**src/rtl/booth_pkg.sv**
```systemverilog
// Shared types, recoding digits and step-count helper for the sequential Booth multiplier.
// Build option BOOTH_RADIX4_EN selects radix-4 recoding; otherwise radix-2.
package booth_pkg;

    typedef enum logic [1:0] {IDLE, RUN, DONE} state_t;

    typedef enum logic [2:0] {ZERO, PM, NM, P2M, N2M} digit_t;

`ifdef BOOTH_RADIX4_EN
    localparam int GRP_W  = 3;
    localparam int SHIFT  = 2;
    localparam int HI_EXT = 2;
`else
    localparam int GRP_W  = 2;
    localparam int SHIFT  = 1;
    localparam int HI_EXT = 1;
`endif

    function automatic int num_steps(input int width);
        return width / SHIFT;
    endfunction

endpackage

```
**src/rtl/booth_recode.sv**
```systemverilog
// Booth recoder: maps the examined multiplier bit group {LO, q-1} to a digit select.
// Group width follows BOOTH_RADIX4_EN through booth_pkg.
module booth_recode
    import booth_pkg::*;
(
    input  logic [GRP_W-1:0] grp,
    output digit_t           digit
);

    always_comb begin
        digit = ZERO;
`ifdef BOOTH_RADIX4_EN
        case (grp)
            3'b001, 3'b010: digit = PM;
            3'b011:         digit = P2M;
            3'b100:         digit = N2M;
            3'b101, 3'b110: digit = NM;
            default:        digit = ZERO;
        endcase
`else
        case (grp)
            2'b01:   digit = PM;
            2'b10:   digit = NM;
            default: digit = ZERO;
        endcase
`endif
    end

endmodule

```
**src/rtl/booth_multiplier_seq.sv**
```systemverilog
// Multi-cycle signed Booth multiplier with start/busy/done handshake.
// Define BOOTH_RADIX4_EN for radix-4 recoding (WIDTH/2 steps); default is radix-2 (WIDTH steps).
module booth_multiplier_seq
    import booth_pkg::*;
#(
    parameter int WIDTH = 4
) (
    input  logic                 clk,
    input  logic                 rst,
    input  logic                 start,
    input  logic [WIDTH-1:0]     A,
    input  logic [WIDTH-1:0]     B,
    output logic                 busy,
    output logic                 done,
    output logic [2*WIDTH-1:0]   PRODUCT
);

    localparam int N_STEPS = num_steps(WIDTH);
    localparam int HW      = WIDTH + HI_EXT;
    localparam int ACC_W   = HW + WIDTH + 1;
    localparam int CNT_W   = $clog2(N_STEPS + 1);

`ifdef BOOTH_RADIX4_EN
    if (WIDTH % 2 != 0) begin : g_odd_width
        $error("booth_multiplier_seq: WIDTH must be even for radix-4 recoding");
    end
`endif

    state_t                  state;
    logic signed [HW-1:0]    m;
    logic signed [HW-1:0]    hi;
    logic signed [HW-1:0]    hi_sum;
    logic [WIDTH-1:0]        lo;
    logic                    q;
    logic [CNT_W-1:0]        cnt;
    logic signed [ACC_W-1:0] acc_sum;
    logic signed [ACC_W-1:0] acc_sh;
    digit_t                  digit;
    logic                    load;

    booth_recode u_recode (
        .grp   ({lo[GRP_W-2:0], q}),
        .digit (digit)
    );

    // Extra HI headroom keeps -M and -2M from overflowing for full-range operands.
    always_comb begin
        hi_sum = hi;
        case (digit)
            PM:      hi_sum = hi + m;
            NM:      hi_sum = hi - m;
            P2M:     hi_sum = hi + (m <<< 1);
            N2M:     hi_sum = hi - (m <<< 1);
            default: hi_sum = hi;
        endcase
        acc_sum = {hi_sum, lo, q};
        acc_sh  = acc_sum >>> SHIFT;
    end

    // Operands are only captured when the unit is free: from IDLE or on the DONE cycle.
    assign load = start && (state == IDLE || state == DONE);

    always_ff @(posedge clk) begin
        if (rst) begin
            state   <= IDLE;
            busy    <= 1'b0;
            done    <= 1'b0;
            PRODUCT <= '0;
            m       <= '0;
            hi      <= '0;
            lo      <= '0;
            q       <= 1'b0;
            cnt     <= '0;
        end else begin
            case (state)
                IDLE: begin
                    busy <= 1'b0;
                    done <= 1'b0;
                end
                RUN: begin
                    busy <= 1'b1;
                    done <= 1'b0;
                    hi   <= acc_sh[ACC_W-1 -: HW];
                    lo   <= acc_sh[WIDTH:1];
                    q    <= acc_sh[0];
                    cnt  <= cnt - CNT_W'(1);
                    if (cnt == CNT_W'(1))
                        state <= DONE;
                end
                DONE: begin
                    busy    <= 1'b0;
                    done    <= 1'b1;
                    PRODUCT <= {hi[WIDTH-1:0], lo};
                    state   <= IDLE;
                end
                default: state <= IDLE;
            endcase

            if (load) begin
                m     <= {{HI_EXT{A[WIDTH-1]}}, A};
                hi    <= '0;
                lo    <= B;
                q     <= 1'b0;
                cnt   <= CNT_W'(N_STEPS);
                state <= RUN;
                if (state == IDLE)
                    busy <= 1'b1;
            end
        end
    end

endmodule
```
**config.mk**
```make
export PLATFORM = asap7
export DESIGN_NAME = booth_multiplier_seq
export DESIGN_NICKNAME = d
export VERILOG_FILES = /design/src/rtl/booth_pkg.sv /design/src/rtl/booth_recode.sv /design/src/rtl/booth_multiplier_seq.sv
export SDC_FILE = /design/constraint.sdc
export NUM_CORES = 1
export LEC_CHECK = 0
export ABC_CLOCK_PERIOD_IN_PS = 520
export BUFFER_PORTS_ARGS = -buffer_cell BUFx4_ASAP7_75t_R
export CORE_MARGIN = 1
export CORE_UTILIZATION = 59
export CORNER = TC
export DETAILED_ROUTE_END_ITERATION = 10
export PLACE_DENSITY = 0.92
export SLEW_MARGIN = 10
export SYNTH_ARGS = -nofsm -noshare
export SYNTH_HDL_FRONTEND = slang
export SYNTH_HIERARCHICAL = 1
export SYNTH_MINIMUM_KEEP_SIZE = 0
export SYNTH_SLANG_ARGS = --single-unit
export TNS_END_PERCENT = 5
```
**constraint.sdc**
```tcl
# times in ps, capacitances in fF
create_clock -name clk -period 520 [get_ports clk]
set_input_delay 104 -clock clk [delete_from_list [all_inputs] [get_ports clk]]
set_output_delay 104 -clock clk [all_outputs]
set_load 5 [all_outputs]
```
Word level (Yosys, flattened, before mapping)
Index checks and enable logic that the tools add are counted.

Logic and storage cells: 52. Bits in registers: 28. Bits of input ports: 11. Output and inout bits: 10.

Mux-type cells: 13. Bitwise operators: 1. Eq/ne operators: 12. Reduce and logical (&&, ||, !) cells: 10. Add/sub/neg operators: 5.

Operators by type and width (number): case mux 5 bit (4 select lines) (1); two-way mux 4 bit (2); case mux 2 bit (2 select lines) (2); == test 3 x 1 -> 1 bit, second input constant (2); == test 3 x 2 -> 1 bit, second input constant (2); two-way mux 3 bit (2); OR reduction 2 bit (3); adder 4 x 4 -> 5 bit (1); adder 4 x 5 -> 5 bit (1); subtractor 4 x 4 -> 5 bit (1); subtractor 4 x 5 -> 5 bit (1); == test 2 x 1 -> 1 bit, second input constant (2); == test 2 bit, second input constant (2); != test 2 bit, second input constant (2); case mux 1 bit (2 select lines) (2); AND reduction 2 bit (2); nonzero test 2 bit (2); == test 3 bit, second input constant (1); two-way mux 1 bit (3); != test 3 bit, second input constant (1); subtractor 3 x 1 -> 3 bit, second input constant (1); zero test 2 bit (1); two-way mux 2 bit (1); logical AND 1 bit (1); other kinds (2) (2).

Logic depth before layout (Yosys ltp)
Gate-level depths: netlist (run 1).

Word-level depth: 6. Mapped depth: 15. Gate-level depth less buffers: 14.

Hierarchy
The synthesis (run 1) kept the hierarchy.

By module, submodules not included: booth_multiplier_seq (seq. area each 8.165 um^2, times used 1, area an instance 26.419 um^2, cells an instance 204); booth_recode (seq. area each 0.000 um^2, times used 1, area an instance 0.408 um^2, cells an instance 5).

Worst setup path before layout (run 1)
No wires, ideal clock.

Kind: reg2reg. From: register lo[0]. To: register hi[2]. Period minus slack after synthesis: 427.5 ps. Stages on the path, launching flop included: 15. Arrival: 406.9 ps. Required time: 499.4 ps. Setup time: 20.6 ps. Setup slack: 92.5 ps. Cells stage by stage: DFFHQNx1 > INVx1 > INVx2 > NOR2x1 > AND2x2 > AOI21x1 > XNOR2x2 > FAx1 > INVx1 > FAx1 > XNOR2x2 > XNOR2x2 > XNOR2x2 > OA211x2 > AOI21x1.

Cells in the longest elaborated chain, start to end: 4. Elaborated cells between the ends (all ways): 8. Classes of those cells: eq/ne: 6; mux: 2.

RTL lines: start: declaration (line booth_multiplier_seq.sv:33) `logic [WIDTH-1:0] lo;`; start signal: assignment (line booth_multiplier_seq.sv:84) `lo <= acc_sh[WIDTH:1];`; == test 2 bit / == test 2 x 1 -> 1 bit (equally long branches) (line booth_recode.sv:21) `case (grp)`; case mux 2 bit (2 select lines) * (line booth_recode.sv:21); net digit[1] (line booth_multiplier_seq.sv:38) `digit_t digit;`; == test 3 bit (tied with other cells) (line booth_multiplier_seq.sv:49) `case (digit)`; case mux 5 bit (4 select lines) * (line booth_multiplier_seq.sv:49); end signal: assignment (line booth_multiplier_seq.sv:83) `hi <= acc_sh[ACC_W-1 -: HW];`; end: declaration (line booth_multiplier_seq.sv:31) `logic signed [HW-1:0] hi;`.

Mark *: on every way through the listed nets, which the timed path passes. The rest lies on a longest branch. A chain may end at the register's enable or synchronous reset.

Worst setup path after layout (run 1)
Same ends and word-level chain as after synthesis.

==> results of run 1 <==
state kept, by name, indices dropped and copies added (netlist names):
register  cells
done          1
hi            4
lo            4
cnt           3
state         2
q             1
PRODUCT       8
busy          1
m             4
per-stage QoR:
stage,hold WS (ps),cells
5_1_grt,59.8,270
2_1_floorplan,73.4,209
4_1_cts,60.5,270
3_3_place_gp,74.4,266
6_report,61.3,270
3_5_place_dp,75.5,266
cell usage in the layout, fill, tap and decap left out, types with 3 or more instances in the layout:
master	instances
DFFHQNx1	28
OA211x2	25
INVx1	23
BUFx4	20
NAND2x1	18
AO21x1	14
AND2x2	11
XNOR2x2	8
NOR2x1	7
OR3x1	7
OA21x2	7
OR2x2	5
INVx2	4
AOI21x1	4
AND3x1	3
AND4x1	3
FAx1	3
BUFx2	3
final timing paths:
kind / from / end / slack [ps] / depth (start not counted)
hold reg to reg: PRODUCT[6] / PRODUCT[6] / 75 / 2
setup reg to reg: lo[0] / hi[2] / 70 / 14
setup / recovery: lo[0] / hi[2] / 70 / 14
hold / removal: rst / state[0] / 61 / 2
cell type report:
type / count / area, µm²
well taps: 48 / 1.40
clock inverters: 1 / 0.0729
flip-flops and latches: 28 / 8.16
fillers: 234 / 14.1
tie cells: 1 / 0.0437
repair buffers: 20 / 2.04
clock buffers: 3 / 0.219
multi-input cells: 139 / 15.8
inverters: 30 / 1.57
logic make-up (layout without fill, tap and decap cells):
family | after synthesis | count (layout) | synth area share (%)
compound gates | 62 | 62 | 27.3
xor+xnor | 12 | 12 | 7.34
fa+ha+maj | 3 | 3 | 2.28
buf+inv | 41 | 54 | 10.5
flops | 28 | 28 | 30.4
other cells | 1 | 1 | 0.163
simple gates | 62 | 62 | 22.0
critical path: stages (launching register included):
cell and delay [ps]:
DFFHQNx1 58, INVx1 18, INVx2 14, NOR2x1 27, AND2x2 36, AOI21x1 14
XNOR2x2 42, FAx1 32, INVx1 20, FAx1 26, XNOR2x2 41, XNOR2x2 30
XNOR2x2 34, OA211x2 32, AOI21x1 12
power breakdown:
group	switching [mW]	total, mW	internal (mW)	leakage [nW]
Combinational	0.0284	0.0596	0.0312	19.3
Clock	0.0196	0.0265	0.00687	0.281
Sequential	0.00540	0.0737	0.0683	6.24
layer usage:
layer,part of all wire [%],global-route usage (%),vias up
M1,-,-,727
M2,36,15.2,963
M3,51,16.3,90
M4,8.9,2.31,17
M5,3.8,2.64,0
M6,0,0,0
M7,0,0,-
==> results by group, run 1 <==
Cells and area
  – P&R area growth vs syn: 9.29%
  – Final core occ: 67.6%
  – Share of post-route cells with drive strength above 1: between 40% and 50%
  – N_diodes: 0
  – Nets: about 240
  – Design Area, Final: ~30 µm²

Timing
  – Final Slew Violations: 0
  – Final-report hold violation count: 0
  – Slew @ Worst Pin: 117 ps
  – Setup TNS: 0 ps
  – Max_slew headroom: 63.4%
  – Fmax: 2.22 GHz
  – Post-route clock skew: 5.02 ps
  – RSZ-0062 raised after global routing: false
  – # setup viols final: 0
  – Setup ws final: 70.0 ps
  – Period utilisation layout: between 80% and 90%
  – Minimum clock period: 450 ps

Clocking
  – # Post-CTS Setup Buffers: 0
  – TritonCTS Buffers: 3
  – Post-CTS Hold Buffers: 0
  – Clock sinks: 28
  – Root Driver: BUFx2
  – Clock latency on the worst-skew pair: ~54 ps
  – CTS resizes: 0
  – Clk slew on worst S/H paths: between 40 and 50 ps
  – CTS tree: built
  – Maximum buffer depth of the clock tree: 2
  – H-tree depth: 1

Floorplanning
  – Die Y-Extent: approximately 8.7 µm
  – Initial Utilization: 61.8%
  – Die width: 8.74 µm
  – Area of the die: 76.4 µm²
  – I/O pins: 21
  – # rows: 24
  – Core box area: between 40 and 50 µm²

Worst setup path
  – Worst Setup Start Kind: register
  – Critical path peak fanout: 5
  – CP required: between 500 and 600 ps
  – CP Capture Type: register
  – CP arrival: approximately 490 ps
  – WS Path Type: reg -> reg

Place
  – HPWL after DPL: around 340 µm
  – Gpl congestion: approximately 0.48
  – Placed Area: approximately 29 µm²
  – # port buffers: 20
  – Pre-CTS setup slack: about 77 ps

Global routing
  – Total track usage: 7.54%
  – First-pass GRT wire length: approximately 750 µm
  – Pin count of the biggest net entering global routing: 22
  – Grt ovf: 0
  – Vias in the first global route: approximately 1.8k

Route
  – Via Count: roughly 1.8k
  – First DRT Iteration DRCs: 61
  – Via/cell ratio: 6.66
  – M3 Wirelength: 230 µm
  – Routed Antenna Nets: 0
  – WL/cell: 1.66 µm
  – Total Wirelength: ~450 µm
  – M2 WL: between 150 and 200 µm
  – Routed M4 length: approximately 40 µm
  – DRT Pass-1 Iters: 4
  – # DRC: 0

Synth
  – Largest area contributor in the netlist: DFFHQNx1
  – Synth Register Bits: 28
  – Yosys Warn Count: 33
  – Register area share after synthesis: between 30% and 40%
  – Count leader, synth: DFFHQNx1
  – Synth Net Count: between 200 and 250
  – Top FF cell, synth: DFFHQNx1
  – Yosys cell types: 41
  – Synth area leaders: DFFHQNx1 (30%), OA211x2 (11%), NAND2x1 (5.9%)
  – Synth top area share: between 30% and 40%
  – Asr flop ratio synth: 0%
  – Most frequent cells after synthesis: DFFHQNx1 (28), OA211x2 (25), INVx1 (23), NAND2x1 (18), AO21x1 (14)
  – Mean Syn Cell Area: approximately 0.13 µm²
  – Gate Count Post-Synth: about 210
  – Synth Cell Area: 26.8 µm²

Flow run
  – Max-cap viol count: 0

Hold path
  – Worst Hold Class: in -> reg

Status
  – Status: complete, no violations

Pwr
  – P_leak: between 20 and 30 nW
  – Pwr Total: between 0.15 and 0.2 mW
  – Pwr/cell area: roughly 5400 mW/mm²
  – VDD IR-drop max: roughly 1300 µV
No activity file was read; power rests on OpenSTA's default activity.
==> inputs of run 2 (changes only) <==
Settings changed: CORE_UTILIZATION 59 to 50, PLACE_DENSITY 0.92 to 0.82.
==> results by group, run 2 (synthesis gave the netlist of run 1 again) <==
Worst setup path
  – CP arrival: 488 ps (-4 ps)
  – Worst R2R Path Depth: 14 (unchanged)
  – R2R Path End: hi[2]
  – CP Capture Type: register
  – RR Startpoint: lo[0]
  – Worst Setup Start Kind: register
  – WS Path Type: reg -> reg
  – Critical path peak fanout: 5 (unchanged)
  – Worst R2R Setup Slack: 77 ps (+7 ps)
  – CP required: 565 ps (+4 ps)

Route
  – Highest Signal Layer: M5
  – M2 WL: 179 µm (+13%)
  – First DRT Iteration DRCs: 79 (+30%)
  – Via Count: 1758 (-2.2%)
  – # DRC: 0 (unchanged)
  – DRT Pass-1 Iters: 4 (unchanged)
  – Via/cell ratio: 6.42 (-3.6%)
  – Routed M4 length: 24 µm (-40%)
  – Routed Antenna Nets: 0 (unchanged)
  – WL/cell: 1.61 µm (-2.8%)
  – Total Wirelength: 441 µm (-1.3%)
  – M3 Wirelength: 223 µm (-3.0%)

Clocking
  – CTS resizes: 0 (unchanged)
  – # Post-CTS Setup Buffers: 0 (unchanged)
  – Clock sinks: 28 (unchanged)
  – CTS tree: built
  – Root Driver: BUFx2
  – TritonCTS Buffers: 3 (unchanged)
  – H-tree depth: 1 (unchanged)
  – Post-CTS Hold Buffers: 0 (unchanged)
  – Clk slew on worst S/H paths: 52 ps (+3 ps)
  – Maximum buffer depth of the clock tree: 2 (unchanged)
  – Clock latency on the worst-skew pair: 55 ps (about the same)

Cells and area
  – N_diodes: 0 (unchanged)
  – Design Area, Final: 29.4 µm² (+0.40%)
  – Nets: 237 (unchanged)
  – Max FFs per register: 8 (unchanged)
  – Highest-count cells in the layout ignoring fill and taps: DFFHQNx1 (28), OA211x2 (25), INVx1 (23)
  – Biggest register: PRODUCT
  – Commonest non-fill, non-tap cell in the layout: DFFHQNx1
  – P&R area growth vs syn: 9.73%
  – Share of post-route cells with drive strength above 1: 44.6% (unchanged)
  – Fillers: 271 (+16%)

Timing
  – Slew @ Worst Pin: 117 ps (-0.155 ps)
  – Hold slack: 57.2 ps (-4.04 ps)
  – RSZ-0062 raised after global routing: false
  – Fmax: 2.26 GHz (+1.6%)
  – Final Slew Violations: 0 (unchanged)
  – # setup viols final: 0 (unchanged)
  – Setup TNS: 0 ps (unchanged)
  – Final-report hold violation count: 0 (unchanged)
  – Max_slew headroom: 63.4% (about the same)
  – Post-route clock skew: 7.12 ps (+2.10 ps)
  – Period utilisation layout: 85.1% (-1.4 points)
  – Minimum clock period: 443 ps (-7.26 ps)

Hold path
  – WHS Endpoint: state[0]
  – Hold Path Depth: 2 (unchanged)
  – Hold Crit Start: rst
  – Worst Hold Class: in -> reg

Place
  – Gpl congestion: 0.498 (+3.0%)
  – # port buffers: 20 (unchanged)
  – Placed Area: 29.1 µm² (+0.40%)
  – HPWL after DPL: 339 µm (-1.7%)

Floorplanning
  – # rows: 26 (+8.3%)
  – Die Y-Extent: 9.32 µm (+6.6%)
  – Die width: 9.32 µm (+6.6%)
  – Core box area: 51.2 µm² (+18%)
  – Area of the die: 86.9 µm² (+14%)
  – Initial Utilization: 52.4% (-9.4 points)
  – I/O pins: 21 (unchanged)

Pwr
  – Pwr/cell area: 5440 mW/mm² (-0.22%)
  – P_leak: 25.8 nW (unchanged)
  – Pwr Total: 0.160 mW (+0.17%)
  – VDD IR-drop max: 1360 µV (+5.1%)

Status
  – Status: complete, no violations

Global routing
  – Pin count of the biggest net entering global routing: 22 (unchanged)
  – Vias in the first global route: 1684 (-5.1%)
  – Total track usage: 6.55% (-0.99 points)
  – Grt ovf: 0 (unchanged)
  – First-pass GRT wire length: 745 µm (-0.80%)

Flow run
  – Max-cap viol count: 0 (unchanged)
[run 2: cell counts in the layout (fill, tap and decap cells not counted)]
No cell type changed its count.
[run 2: worst max-delay path by stage]
stage / startpoint / slack (ps) / depth (start not counted) / end
floorplan: lo[0] / 93 / 14 / hi[2]
global placement: lo[0] / 82 / 14 / hi[2]
detailed placement: lo[0] / 77 / 14 / hi[2]
CTS: lo[0] / 76 / 14 / hi[2]
global route: lo[0] / 61 / 14 / hi[2]
finish: lo[0] / 77 / 14 / hi[2]
[run 2: per-stage QoR]
stage / setup slack (ps) / utilization (%) / std cells
CTS: 76.4 / 57.5 / 274
floorplan: 92.5 / - / 209
finish: 77.2 / 57.5 / 274
global route: 60.6 / 57.5 / 274
detailed placement: 76.9 / 57.0 / 270
global placement: 82.1 / 57.0 / 270
[run 2: per-layer routing]
metal,vias up,track usage [%]
M1,726,-
M2,944,14.4
M3,70,13.4
M4,18,1.97
M5,0,2.06
M6,0,0
M7,-,0
[run 2: cell type report]
cell class                 count  area [µm²]  share of cell area (%)
timing repair buffer          20        2.04                    6.93
inverter                      30        1.57                    5.35
clock inverter                 1      0.0729                   0.248
tap                           52        1.52                    5.15
clock buffer                   3       0.219                   0.743
multi-input combinational    139        15.8                    53.7
tie                            1      0.0437                   0.149
sequential                    28        8.16                    27.7
[run 2: power breakdown]
part | switching, mW | leakage, nW | total, mW | internal, mW
sequential | 0.00538 | 6.24 | 0.0737 | 0.0683
combinational | 0.0283 | 19.3 | 0.0596 | 0.0312
clock | 0.0199 | 0.281 | 0.0268 | 0.00687
total | 0.0536 | 25.8 | 0.160 | 0.106
[run 2: worst max-delay path, stage by stage (launching register included)]
cell,delay [ps]
DFFHQNx1,58
INVx1,18
INVx2,14
NOR2x1,26
AND2x2,36
AOI21x1,14
XNOR2x2,42
FAx1,31
INVx1,20
FAx1,26
XNOR2x2,41
XNOR2x2,29
XNOR2x2,34
OA211x2,31
AOI21x1,12
